## config.mk

```make
export PLATFORM = ihp-sg13g2
export DESIGN_NAME = trdb_trace_ctrl
export DESIGN_NICKNAME = d
export VERILOG_FILES = /design/src/rtl/trdb_trace_ctrl.sv
export SDC_FILE = /design/constraint.sdc
export NUM_CORES = 1
export LEC_CHECK = 0
export BUFFER_PORTS_ARGS = -buffer_cell sg13g2_buf_1
export CAP_MARGIN = 20
export CORE_AREA = 30 30 93 96
export DETAILED_ROUTE_END_ITERATION = 8
export DIE_AREA = 0 0 123 126
export GPL_TIMING_DRIVEN = 0
export SYNTH_ARGS = -nofsm -noshare
export SYNTH_HDL_FRONTEND = slang
export SYNTH_SLANG_ARGS = --single-unit
```

## constraint.sdc

```tcl
create_clock -name clk_i -period 1.4 [get_ports clk_i]
set_input_delay 0.28 -clock clk_i [delete_from_list [all_inputs] [get_ports clk_i]]
set_output_delay 0.28 -clock clk_i [all_outputs]
set_load 0.01 [all_outputs]
```

## src/rtl/trdb_trace_ctrl.sv

```systemverilog
// Trace start/stop controller: arms on a qualified, enabled instruction stream, flags the first
// and last traced retirements, then drains the packet emitter with a bounded flush.
module trdb_trace_ctrl #(
   parameter int unsigned FLUSH_TIMEOUT = 16
) (
   input  logic       clk_i,
   input  logic       rst_i,
   input  logic       trace_activated_i,
   input  logic [3:0] trigger_i,
   input  logic       qualified_i,
   input  logic       iretire_i,
   input  logic       flush_done_i,
   output logic       trace_active_o,
   output logic       first_qualified_o,
   output logic       last_qualified_o,
   output logic       flush_req_o,
   output logic       trace_req_deactivate_o,
   output logic       flush_timeout_o
);

   typedef enum logic [1:0] {
      StIdle,
      StWaitFirst,
      StTracing,
      StFlush
   } state_e;

   localparam logic [3:0] TrigOff     = 4'd3;
   localparam logic [7:0] TimeoutLast = 8'(FLUSH_TIMEOUT - 1);

   state_e     state_q, state_d;
   logic [7:0] cnt_q, cnt_d;
   logic       stop_by_trig_q, stop_by_trig_d;

   logic trig_off;
   logic start_cond;
   logic stop_cond;

   // Trace-on (code 2) needs no decode: starting is governed purely by start_cond.
   assign trig_off   = (trigger_i == TrigOff);
   assign start_cond = trace_activated_i & qualified_i & ~trig_off;
   assign stop_cond  = ~trace_activated_i | ~qualified_i | trig_off;

   always_comb begin
      state_d                = state_q;
      cnt_d                  = cnt_q;
      stop_by_trig_d         = stop_by_trig_q;
      trace_active_o         = 1'b0;
      first_qualified_o      = 1'b0;
      last_qualified_o       = 1'b0;
      flush_req_o            = 1'b0;
      trace_req_deactivate_o = 1'b0;
      flush_timeout_o        = 1'b0;

      unique case (state_q)
         StIdle: begin
            cnt_d          = '0;
            stop_by_trig_d = 1'b0;
            if (start_cond) begin
               state_d = StWaitFirst;
            end
         end

         StWaitFirst: begin
            // A stop in the same cycle as the retirement cancels the start silently.
            if (stop_cond) begin
               state_d = StIdle;
            end else if (iretire_i) begin
               first_qualified_o = 1'b1;
               state_d           = StTracing;
            end
         end

         StTracing: begin
            trace_active_o = 1'b1;
            if (stop_cond) begin
               last_qualified_o = 1'b1;
               state_d          = StFlush;
               cnt_d            = '0;
               stop_by_trig_d   = trig_off;
            end
         end

         StFlush: begin
            flush_req_o = 1'b1;
            cnt_d       = cnt_q + 8'd1;
            // A drain that completes on the timeout cycle still counts as a normal completion.
            if (flush_done_i) begin
               trace_req_deactivate_o = stop_by_trig_q;
               state_d                = StIdle;
               cnt_d                  = '0;
               stop_by_trig_d         = 1'b0;
            end else if (cnt_q == TimeoutLast) begin
               flush_timeout_o        = 1'b1;
               trace_req_deactivate_o = stop_by_trig_q;
               state_d                = StIdle;
               cnt_d                  = '0;
               stop_by_trig_d         = 1'b0;
            end
         end

         default: begin
            state_d = StIdle;
         end
      endcase

      if (rst_i) begin
         trace_active_o         = 1'b0;
         first_qualified_o      = 1'b0;
         last_qualified_o       = 1'b0;
         flush_req_o            = 1'b0;
         trace_req_deactivate_o = 1'b0;
         flush_timeout_o        = 1'b0;
      end
   end

   always_ff @(posedge clk_i) begin
      if (rst_i) begin
         state_q        <= StIdle;
         cnt_q          <= '0;
         stop_by_trig_q <= 1'b0;
      end else begin
         state_q        <= state_d;
         cnt_q          <= cnt_d;
         stop_by_trig_q <= stop_by_trig_d;
      end
   end

endmodule

```

## ihp-sg13g2_excerpts/config.mk

```make
# Some lines of ihp-sg13g2/config.mk
# A value set with ?= is a default, which the design's own settings replace.
export DONT_USE_CELLS += \
sg13g2_lgcp_1 \
sg13g2_sighold \
sg13g2_slgcp_1 \
sg13g2_dfrbp_2
export IO_PLACER_V ?= Metal2
export IO_PLACER_H ?= Metal3
export CORE_MARGIN ?= 17.5
export PLACE_DENSITY ?= 0.65
export MIN_ROUTING_LAYER    ?= Metal2
export MAX_ROUTING_LAYER    ?= Metal5
```

## ihp-sg13g2_excerpts/tech.lef

```lef
# Some lines of ihp-sg13g2/lef/sg13g2_tech.lef
LAYER Metal2
  TYPE ROUTING ;
  DIRECTION VERTICAL ;
  PITCH 0.48 ;
  WIDTH 0.20 ;
END Metal2
LAYER Metal3
  TYPE ROUTING ;
  DIRECTION HORIZONTAL ;
  PITCH 0.42 ;
  WIDTH 0.20 ;
END Metal3
LAYER Metal4
  TYPE ROUTING ;
  DIRECTION VERTICAL ;
  PITCH 0.48 ;
  WIDTH 0.20 ;
END Metal4
LAYER Metal5
  TYPE ROUTING ;
  DIRECTION HORIZONTAL ;
  PITCH 0.42 ;
  WIDTH 0.20 ;
END Metal5
# Some lines of ihp-sg13g2/lef/sg13g2_stdcell.lef
SITE CoreSite
  CLASS CORE ;
  SIZE 0.48 BY 3.78 ;
END CoreSite
```

## ihp-sg13g2_excerpts/setRC.tcl

```tcl
# Some lines of ihp-sg13g2/setRC.tcl
# Resistance in kohm and capacitance in pF, per um of wire. Final timing uses extracted values instead.
set_layer_rc -layer Metal2 -resistance 2.53519E-03 -capacitance 1.69121E-04
set_layer_rc -layer Metal3 -resistance 1.54329E-03 -capacitance 1.82832E-04
set_layer_rc -layer Metal4 -resistance 6.31424E-04 -capacitance 1.66454E-04
set_layer_rc -layer Metal5 -resistance 6.84051E-04 -capacitance 8.57431E-05
set_wire_rc -signal -resistance 2.07259E-03 -capacitance 1.73072E-04
set_wire_rc -clock -resistance 2.48603E-03 -capacitance 1.44812E-04
```

## ihp-sg13g2_excerpts/cells.lib

```liberty
/* An excerpt, not the whole library; the values are those that the flow read. It holds, for a
   selection of cell families, the type with the most instances after synthesis of run 1. It also
   covers part of the worst setup path after layout of run 1. Some of that path's arcs have their
   delay table, with only the index points near the path's slews and loads. Other cells, attributes
   and tables are omitted. */
/* ihp-sg13g2/lib/sg13g2_stdcell_typ_1p20V_25C.lib */
library (sg13g2_stdcell_typ_1p20V_25C) {
  delay_model : table_lookup;
  capacitive_load_unit (1,pf);
  leakage_power_unit : "1pW";
  time_unit : "1ns";
  voltage_unit : "1V";
  input_threshold_pct_fall : 50;
  input_threshold_pct_rise : 50;
  nom_temperature : 25;
  nom_voltage : 1.2;
  output_threshold_pct_fall : 50;
  output_threshold_pct_rise : 50;
  slew_lower_threshold_pct_fall : 20;
  slew_lower_threshold_pct_rise : 20;
  slew_upper_threshold_pct_fall : 80;
  slew_upper_threshold_pct_rise : 80;
  operating_conditions (sg13g2_stdcell_typ_1p20V_25C) {
    process : 1;
    temperature : 25;
    voltage : 1.2;
  }
  lu_table_template (TIMING_DELAY_7x7ds1) {
    variable_1 : input_net_transition;
    variable_2 : total_output_net_capacitance;
  }
  cell (sg13g2_a21oi_1) {
    area : 9.072;
    cell_leakage_power : 114.477;
    pin (Y) {
      direction : "output";
      function : "!((A1*A2)+B1)";
      timing () {
        related_pin : "A2";
        timing_sense : negative_unate;
        timing_type : combinational;
        cell_fall (TIMING_DELAY_7x7ds1) {
          index_1 ("0.174, 0.3294");
          index_2 ("0.001, 0.0234, 0.039");
          values ( \
            "0.0914559, 0.207923, 0.275062", \
            "0.117786, 0.261257, 0.336195" \
          );
        }
      }
    }
    pin (A1) {
      direction : "input";
      capacitance : 0.00301392;
    }
    pin (A2) {
      direction : "input";
      capacitance : 0.00304949;
    }
    pin (B1) {
      direction : "input";
      capacitance : 0.00287829;
    }
  }
  cell (sg13g2_buf_2) {
    area : 9.072;
    pin (X) {
      direction : "output";
      function : "A";
      timing () {
        related_pin : "A";
        timing_sense : positive_unate;
        timing_type : combinational;
        cell_rise (TIMING_DELAY_7x7ds1) {
          index_1 ("0.0966, 0.174");
          index_2 ("0.001, 0.0468");
          values ( \
            "0.0935084, 0.164723", \
            "0.117733, 0.190429" \
          );
        }
      }
    }
    pin (A) {
      direction : "input";
      capacitance : 0.00261926;
    }
  }
  cell (sg13g2_dfrbpq_1) {
    area : 48.9888;
    cell_leakage_power : 510.516;
    pin (Q) {
      direction : "output";
      function : "IQ";
      timing () {
        related_pin : "CLK";
        timing_sense : non_unate;
        timing_type : rising_edge;
        cell_fall (TIMING_DELAY_7x7ds1) {
          index_1 ("0.0186, 0.0966, 0.174");
          index_2 ("0.0234, 0.039");
          values ( \
            "0.209118, 0.243731", \
            "0.246853, 0.281603", \
            "0.272107, 0.306819" \
          );
        }
      }
    }
    pin (CLK) {
      direction : "input";
      capacitance : 0.00276968;
    }
    pin (D) {
      direction : "input";
      capacitance : 0.00141962;
    }
    pin (RESET_B) {
      direction : "input";
      capacitance : 0.00508666;
    }
    ff (IQ,IQN) {
      clear : "RESET_B'";
      clocked_on : "CLK";
      next_state : "D";
    }
  }
  cell (sg13g2_nand2_1) {
    area : 7.2576;
    cell_leakage_power : 81.2456;
    pin (Y) {
      direction : "output";
      function : "!(A*B)";
    }
    pin (A) {
      direction : "input";
      capacitance : 0.00288593;
    }
    pin (B) {
      direction : "input";
      capacitance : 0.00297812;
    }
  }
  cell (sg13g2_nor2_1) {
    area : 7.2576;
    cell_leakage_power : 82.9235;
    pin (Y) {
      direction : "output";
      function : "!(A+B)";
    }
    pin (A) {
      direction : "input";
      capacitance : 0.00304068;
    }
    pin (B) {
      direction : "input";
      capacitance : 0.00291906;
    }
  }
  cell (sg13g2_nor4_1) {
    area : 10.8864;
    pin (Y) {
      direction : "output";
      function : "!(A+B+C+D)";
      timing () {
        related_pin : "A";
        timing_sense : negative_unate;
        timing_type : combinational;
        cell_rise (TIMING_DELAY_7x7ds1) {
          index_1 ("0.0186, 0.0966");
          index_2 ("0.001, 0.0234");
          values ( \
            "0.11587, 0.382602", \
            "0.141161, 0.408673" \
          );
        }
      }
    }
    pin (A) {
      direction : "input";
      capacitance : 0.00298675;
    }
    pin (B) {
      direction : "input";
      capacitance : 0.003003;
    }
    pin (C) {
      direction : "input";
      capacitance : 0.00297233;
    }
    pin (D) {
      direction : "input";
      capacitance : 0.00283259;
    }
  }
  cell (sg13g2_nor4_2) {
    area : 21.7728;
    pin (Y) {
      direction : "output";
      function : "!(A+B+C+D)";
      timing () {
        related_pin : "D";
        timing_sense : negative_unate;
        timing_type : combinational;
        cell_rise (TIMING_DELAY_7x7ds1) {
          index_1 ("0.0186, 0.0966, 0.174");
          index_2 ("0.001, 0.0468");
          values ( \
            "0.0622659, 0.339914", \
            "0.0865372, 0.365531", \
            "0.10441, 0.392836" \
          );
        }
      }
    }
    pin (A) {
      direction : "input";
      capacitance : 0.00575888;
    }
    pin (B) {
      direction : "input";
      capacitance : 0.00571716;
    }
    pin (C) {
      direction : "input";
      capacitance : 0.00567206;
    }
    pin (D) {
      direction : "input";
      capacitance : 0.00553397;
    }
  }
  cell (sg13g2_o21ai_1) {
    area : 9.072;
    cell_leakage_power : 126.64;
    pin (Y) {
      direction : "output";
      function : "!((A1+A2)*B1)";
    }
    pin (A1) {
      direction : "input";
      capacitance : 0.00337155;
    }
    pin (A2) {
      direction : "input";
      capacitance : 0.0033406;
    }
    pin (B1) {
      direction : "input";
      capacitance : 0.00320963;
    }
  }
}
```

## Word-level counts from Yosys, hierarchy flattened

Index checks and enable logic that the tools add are counted.

| cells by class | value |
|---|---|
| add/sub/neg operators | 1 |
| eq/ne operators | 9 |
| muxes and demuxes | 34 |
| bitwise logic cells | 7 |
| reductions and logical operators | 5 |

Operator list:

| operator | number |
|---|---|
| 8-bit 2-to-1 mux | 3 |
| 8-bit one-hot mux with 3 select lines | 1 |
| 1-bit 2-to-1 mux | 22 |
| 2-bit 2-to-1 mux | 6 |
| 8-bit by 1-bit adder with 8-bit output, second input constant | 1 |
| 8-bit by 4-bit equality test with 1-bit output, second input constant | 1 |
| 2-bit one-hot mux with 4 select lines | 1 |
| 3-bit != test, second input constant | 2 |
| 2-bit equality test, second input constant | 2 |
| 4-bit by 2-bit equality test with 1-bit output, second input constant | 1 |
| 2-bit != test, second input constant | 2 |
| 4-bit AND reduction | 1 |
| 1-bit NOT | 3 |
| 1-bit one-hot mux with 3 select lines | 1 |
| 3-bit AND reduction | 1 |
| 3-bit nonzero test | 1 |
| 1-bit bitwise AND | 2 |
| 2-bit by 1-bit equality test with 1-bit output, second input constant | 1 |
| 2-bit zero test | 1 |
| 1-bit OR | 2 |
| 2-bit AND reduction | 1 |

| word-level totals | value |
|---|---|
| register bits | 11 |
| input port bits | 10 |
| output and inout port bits | 6 |
| logic and storage cells | 59 |

## Logic depth before layout (Yosys ltp)

Gate-level depths: netlist of run 1.

| depth | value |
|---|---|
| word-level depth | 6 |
| depth in mapped cells | 6 |
| gate-level depth less buffers | 5 |

## Worst setup path before layout of run 1

No wires, ideal clock.

| timing | value |
|---|---|
| path type | flip-flop to output port |
| from | register state_q[1] |
| to | output port last_qualified_o |
| arrival time | 721 ps |
| setup slack | 399 ps |
| cell stages (with the launch flop) | 4 |
| path buffers | 0 |
| path through | dfrbpq_1 -> nor2b_1 -> nor2b_1 -> nor2b_1 |

| on the way | value |
|---|---|
| cells in the longest elaborated chain, start to end | 3 |

RTL lines:

| what | line | text |
|---|---|---|
| start, declared | 31 | `state_e state_q, state_d;` |
| start signal, assigned | 119 | `state_q <= StIdle;` |
| start signal, assigned | 123 | `state_q <= state_d;` |
| 2-bit equality test | 55 | `unique case (state_q)` |
| 1-bit 2-to-1 mux | 55 |  |
| 1-bit 2-to-1 mux | 107 | `if (rst_i) begin` |
| end, declared | 15 | `output logic last_qualified_o,` |

Every way passes these cells.

## Worst setup path in the final report of run 1

| timing | value |
|---|---|
| from | register cnt_q[4] |
| to | output port trace_req_deactivate_o |

| on the way | value |
|---|---|
| cells in the longest elaborated chain, start to end | 5 |

RTL lines:

| what | line | text |
|---|---|---|
| start, declared | 32 | `logic [7:0] cnt_q, cnt_d;` |
| start signal, assigned | 124 | `cnt_q <= cnt_d;` |
| 8-bit by 4-bit equality test with 1-bit output | 93 | `end else if (cnt_q == TimeoutLast) begin` |
| 1-bit 2-to-1 mux | 93 |  |
| 1-bit 2-to-1 mux | 88 | `if (flush_done_i) begin` |
| 1-bit 2-to-1 mux | 55 |  |
| 1-bit 2-to-1 mux | 107 |  |
| end, declared | 17 | `output logic trace_req_deactivate_o,` |

Every way passes these cells.

## Use of the excerpt's cells after synthesis of run 1

Cells by type:

| cell | number | area (um^2) |
|---|---|---|
| nor2_1 | 14 | 101.6 |
| dfrbpq_1 | 11 | 538.9 |
| a21oi_1 | 8 | 72.6 |
| o21ai_1 | 8 | 72.6 |
| nand2_1 | 5 | 36.3 |
| nor4_1 | 2 | 21.8 |
| other types (22) | 37 | 395.4 |
| total | 85 | 1239.1 |

## Worst setup path after layout of run 1, arc by arc

Loads are pin plus wire capacitance. Wire resistance can move a delay away from a plain table lookup.

| launch | value |
|---|---|
| path type | flip-flop to output port |
| launch clock arrival | 0.1641 ns |

Arcs:

| cell | timing arc | edges | input wire delay (ns) | slew at the input (ns) | load capacitance (pF) | cell delay (ns) | output arrival (ns) |
|---|---|---|---|---|---|---|---|
| dfrbpq_1 | CLK -> Q | rise -> fall | 0.0000 | 0.0634 | 0.0290 | 0.2431 | 0.4072 |
| nor4_1 | A -> Y | fall -> rise | 0.0002 | 0.0945 | 0.0090 | 0.2354 | 0.6428 |
| a21oi_1 | A2 -> Y | rise -> fall | 0.0001 | 0.2042 | 0.0150 | 0.1724 | 0.8152 |
| nor4_2 | D -> Y | fall -> rise | 0.0002 | 0.1218 | 0.0054 | 0.1192 | 0.9346 |
| buf_2 | A -> X | rise -> rise | 0.0001 | 0.1165 | 0.0146 | 0.1210 | 1.0556 |

| at the end point | value |
|---|---|
| arrival time | 1.0559 ns |
| required time | 1.1200 ns |
| setup slack | 0.0641 ns |

==> flow_metrics.tcl, run 1 <==
set metrics [dict create \
    grt_pass1_vias 660 \
    r2r_cells 5 \
    start_kind "flop" \
    place_area_um2 1421 \
    tightest_slew_ns 0.2798 \
    design_area_um2 1468 \
    start_util 0.3090 \
    nWellTaps 0 \
    maxCapViolCount 0 \
    portBuffers 14 \
    yosys_most_used_dff "dfrbpq_1" \
    finalSetupViolCount 0 \
    drive_gt1_frac 0.07895 \
    top_layer_used "Metal5" \
    p_int_uw 481.4 \
    vias 645 \
    synth.distinct_cells 28 \
    ys_seq_area_frac 0.4349 \
    hold_start "iretire_i" \
    hold_class "in2reg" \
    die_h_um 126 \
    crit-reg2reg-capture "cnt_q[4]" \
    rrSetupSlack_ns 0.28 \
    drc 0 \
    num_io_pins 16 \
    clkSlewWorstSetupHoldPaths_ns 0.07 \
    clock-sinks 11 \
    slew_headroom 0.8884 \
    fanout_violations 0 \
    ctsHtreeMaxLevel 1 \
    clock-root-buffer "buf_2" \
    status "completed" \
    cts_max_path_buffers 2 \
    cts_hold_buf 0 \
    slew_viol_final 0 \
    power_frac_seq 0.743 \
    wl_metal3_um 1101 \
    hold_end "state_q[1]" \
    place_hpwl_um 1891 \
    viasPerCell 5.658 \
    crit_type "reg2out" \
    grtUsageTotal 0.02268 \
    period_minus_slack_ns 1.336 \
    p_sw_frac 0.1584 \
    final_cell_mix "buf_1 (16), nor2_1 (14), tiehi (11), dfrbpq_1 (10)" \
    area_growth_pct 18.45 \
    worstPathRequired_ns 1.12 \
    dr.first_iter.drc_count 52 \
    wl_per_cell_um 21.23 \
    wl_um 2420 \
    skew_ns 0.003721 \
    arrival_ns 1.06 \
    clockPowerShare 0.198 \
    cp_max_fo 7 \
    core-area_um2 4010 \
    worstHoldPathCells 3 \
    leakage_uw 0.1625 \
    irDropWorstVdd_uv 1004 \
    grt_max_degree 9 \
    ys_ff_latch 11 \
    finalHoldViolCount 0 \
    grt_pass1_wl_um 3938 \
    die_w_um 123 \
    cts_inserted_buffers 3 \
    layout.nets 125 \
    r2r-start "state_q[1]" \
    fmax_mhz 748.6 \
    worstSetupEndpointType "primary output" \
    diodes 0 \
    fin_ws_ns 0.06414 \
    power_density_nw_per_um2 389.8 \
    switchingPower_uw 90.64 \
    yosysWarnings 1 \
    wl_metal4_um 42 \
    rows 17 \
    synthCells 85 \
    first_pass_iters 5 \
    cts_setup_buffers 0 \
    avgSynthCellArea_um2 14.58 \
    dieArea_um2 15500 \
    grt-ovfl-total 0 \
    layout_commonest_cell "buf_1" \
    ant_nets 0 \
    gp_congestion 0.5238 \
    finalCritPeriodShare 0.9542 \
    power_frac_comb 0.059 \
    antenna_found_initial 0 \
    place_worst_setup_slack_ns 0.2184 \
    cts_tree "built" \
    clock_latency_ns 0.17 \
    syn_area_um2 1239 \
    wl_metal2_um 1271 \
]
==> cells by family (layout without fill, tap and decap cells) <==
logic type                after synthesis  count (layout)  synth area share
DFF                                    11              11            0.4349
and+or+nand+nor                        41              41            0.2914
other                                   1              11          0.005857
AOI/OAI and AO/OA                      22              22            0.1771
xor gates and xnor gates                3               3           0.03514
buffers and inverters                   7              26           0.05564
==> area by class of cell <==
| cell class | instances | area (um^2) |
|---|---|---|
| Timing Repair Buffer | 15 | 110.7 |
| Clock buffer | 3 | 27.22 |
| Multi-Input combinational cell | 66 | 635.0 |
| Tie cell | 11 | 79.83 |
| Fill cell | 268 | 2542 |
| Sequential cell | 11 | 540.7 |
| Inverter | 3 | 16.33 |
| Buffer | 4 | 52.62 |
| Clock inverter | 1 | 5.443 |
==> cell usage after synthesis, types with 2 or more instances <==
master    instances  area share
o21ai_1           8       0.059
nor2_1           14       0.082
nor3_1            2       0.015
nand4_1           2       0.018
a22oi_1           3       0.026
dfrbpq_1         11        0.43
inv_1             3       0.013
xnor2_1           2       0.023
a21oi_1           8       0.059
and2_1            3       0.022
nand2_1           5       0.029
buf_1             2       0.012
nor4_1            2       0.018
nor2b_1           3       0.022
nand3_1           4       0.029
==> routing by layer <==
layer,global-route usage,vias to the layer above
Metal5,0,-
Metal4,0,2
Metal3,0.03670,15
Metal2,0.05647,277
Metal1,-,351
==> sequential cells by signal (all words and copies together) (netlist names) <==
register        count
cnt_q               8
state_q             2
stop_by_trig_q      1
==> worst max-delay path by stage <==
stage / start / to / slack [ns] / cells after the start
global route: cnt_q[2] / trace_req_deactivate_o / -0.02 / 5
floorplan: state_q[1] / last_qualified_o / 0.40 / 3
global placement: cnt_q[4] / trace_req_deactivate_o / 0.27 / 4
detailed placement: rst_i / flush_req_o / 0.22 / 5
finish: cnt_q[4] / trace_req_deactivate_o / 0.06 / 4
CTS: cnt_q[4] / trace_req_deactivate_o / 0.08 / 4
==> repair_timing <==
item	in CTS	in global routing
hold endpoints to repair	0	0
gates resized for setup	0	3
endpoints found under the setup margin	0	2
==> stage by stage <==
stage	setup TNS, ns	hold WS [ns]	utilization	instances	power [uW]
global placement	0	0.2851	0.3525	109	465.5
detailed placement	0	0.2902	0.3543	110	466.6
floorplan	0	0.2739	-	95	455.0
CTS	0	0.2998	0.3624	114	577.6
global route	-0.01775	0.3025	0.3661	114	594.6
finish	0	0.3114	0.3661	114	572.2
==> power by group through the flow <==
| stage | sequential (uW) | clock, uW | combinational, uW |
|---|---|---|---|
| 3_3_place_gp | 434 | 0 | 31.9 |
| 5_1_grt | 424 | 133 | 38.0 |
| 2_1_floorplan | 433 | 0 | 21.7 |
| 6_report | 425 | 113 | 33.7 |
| 4_1_cts | 424 | 120 | 33.0 |
| 3_5_place_dp | 434 | 0 | 32.9 |
==> worst max-delay path, cell delays in order (launching register included) <==
cell      delay, ns
dfrbpq_1       0.24
nor4_1         0.24
a21oi_1        0.17
nor4_2         0.12
buf_2          0.12
(Power assumes the default switching activity.)
==> run 2, diff against run 1 <==
--- a/config.mk
+++ b/config.mk
@@ -11,6 +11,7 @@
 export DETAILED_ROUTE_END_ITERATION = 8
 export DIE_AREA = 0 0 123 126
 export GPL_TIMING_DRIVEN = 0
+export REMOVE_ABC_BUFFERS = 1
 export SYNTH_ARGS = -nofsm -noshare
 export SYNTH_HDL_FRONTEND = slang
 export SYNTH_SLANG_ARGS = --single-unit
==> flow_metrics.tcl, run 2 (synthesis results as in run 1) <==
set metrics [dict create \
    status "completed" \
    grt_pass1_vias 601 \
    layout.nets 123 \
    metal2_usage 0.04631 \
    fin_tns_setup_ns 0 \
    fin_ws_ns 0.07640 \
    multiInputGateArea_um2 636.9 \
    maxCapViolCount 0 \
    hold_ws_ns 0.2711 \
    tightest_slew_ns 0.2955 \
    place_worst_setup_slack_ns 0.1166 \
    clock-root-buffer "buf_2" \
    finalCoreUtilization 0.3561 \
    num_io_pins 16 \
    portBuffers 15 \
    largest_reg_flops 8 \
    drc 0 \
    viasPerCell 5.696 \
    slew_viol_final 0 \
    skew_ns 0.002468 \
    rrSetupSlack_ns 0.29 \
    slew_headroom 0.8822 \
    area_growth_pct 15.23 \
    nWellTaps 0 \
    finalCritPeriodShare 0.9454 \
    clkSlewWorstSetupHoldPaths_ns 0.06 \
    worstSetupEndpointType "primary output" \
    diodes 0 \
    layout_commonest_cell "buf_1" \
    irDropWorstVdd_uv 3306 \
    dieArea_um2 15500 \
    worstPathRequired_ns 1.12 \
    p_sw_frac 0.1496 \
    top_regs "cnt_q (8), state_q (2), stop_by_trig_q (1)" \
    wl_um 2352 \
    rsz0062_at_grt "false" \
    grt_max_degree 9 \
    finalSetupViolCount 0 \
    grtUsageTotal 0.02126 \
    place_hpwl_um 1908 \
    vias 638 \
    die_h_um 126 \
    die_w_um 123 \
    cts_max_path_buffers 2 \
    power_frac_comb 0.055 \
    cp_slowest_cell "and4_2" \
    top_register "cnt_q" \
    power_density_nw_per_um2 395.3 \
    first_pass_iters 4 \
    fill_cells 279 \
    grt_busiest_layer "Metal2" \
    start_util 0.3090 \
    regArea_um2 538.9 \
    use_metal3 0.03940 \
    grt_pass1_wl_um 3679 \
    grtUsagemetal4 0 \
    dr.first_iter.drc_count 24 \
    grt-ovfl-total 0 \
    ctsHtreeMaxLevel 1 \
    antenna_found_initial 0 \
    start_kind "flop" \
    p_int_uw 479.8 \
    core-area_um2 4010 \
    arrival_ns 1.04 \
    clockPowerShare 0.191 \
    hold_class "in2reg" \
    power_frac_seq 0.754 \
    cp_max_fo 8 \
    slowest_delay_ns 0.26 \
    clock-sinks 11 \
    rows 17 \
    ant_nets 0 \
    crit_type "reg2out" \
    fanout_violations 0 \
    design_area_um2 1428 \
    wl_per_cell_um 21.00 \
    clock_latency_ns 0.16 \
    finalHoldViolCount 0 \
    gp_congestion 0.5571 \
    fmax_mhz 755.5 \
    place_area_um2 1383 \
    final_cell_mix "buf_1 (17), nor2_1 (14), dfrbpq_1 (11), tiehi (11)" \
    cts_setup_buffers 0 \
    switchingPower_uw 84.44 \
    cts_tree "built" \
    drive_gt1_frac 0.05357 \
    period_minus_slack_ns 1.324 \
    cts_inserted_buffers 3 \
    leakage_uw 0.1617 \
    worstPathCellList "and4_2, a21oi_1, nor4_1, buf_1" \
]
## run 2: critical path: cells and delay by family, from the launching register on
kind | cells | cell delay (ns)
DFF | 1 | 0.24
and+or+nand+nor | 2 | 0.38
buffers and inverters | 1 | 0.15
AOI/OAI and AO/OA | 1 | 0.11
## run 2: repair_timing
action                     CTS  global route
hold buffers                 0             0
setup endpoints to repair    0             1
resized for setup            0             2
## run 2: cell type report
type / count / share of cell area
timing repair buffer: 17 / 0.08640
tie: 11 / 0.05591
clock inverter: 1 / 0.003812
clock buffer: 3 / 0.01906
sequential: 11 / 0.3774
multi-input combinational: 66 / 0.4460
inverter: 3 / 0.01144
## run 2: power groups by stage
| stage | clock [uW] | combinational (uW) | sequential [uW] |
|---|---|---|---|
| 2_1_floorplan | 0 | 16.2 | 433 |
| 3_3_place_gp | 0 | 28.6 | 434 |
| 3_5_place_dp | 0 | 30.7 | 434 |
| 4_1_cts | 114 | 30.9 | 425 |
| 5_1_grt | 124 | 35.8 | 424 |
| 6_report | 108 | 31.1 | 426 |
## run 2: final timing paths
check,cells past startpoint,to,startpoint
max,4,trace_req_deactivate_o,cnt_q[0]
min,2,cnt_q[6],rst_i
max reg2reg,5,cnt_q[4],state_q[1]
min reg2reg,2,cnt_q[3],cnt_q[3]
## run 2: stage by stage
step / power [uW] / std cells
after CTS: 570.2 / 112
final: 564.4 / 112
after floorplan: 449.5 / 91
after detailed placement: 464.4 / 108
after global routing: 584.5 / 112
after global placement: 462.2 / 106
## run 2: routing by layer
| layer | wire length (um) | share of wire |
|---|---|---|
| Metal2 | 1017 | 0.43 |
| Metal3 | 1286 | 0.55 |
| Metal4 | 48 | 0.020 |
| Metal5 | 0 | 0 |
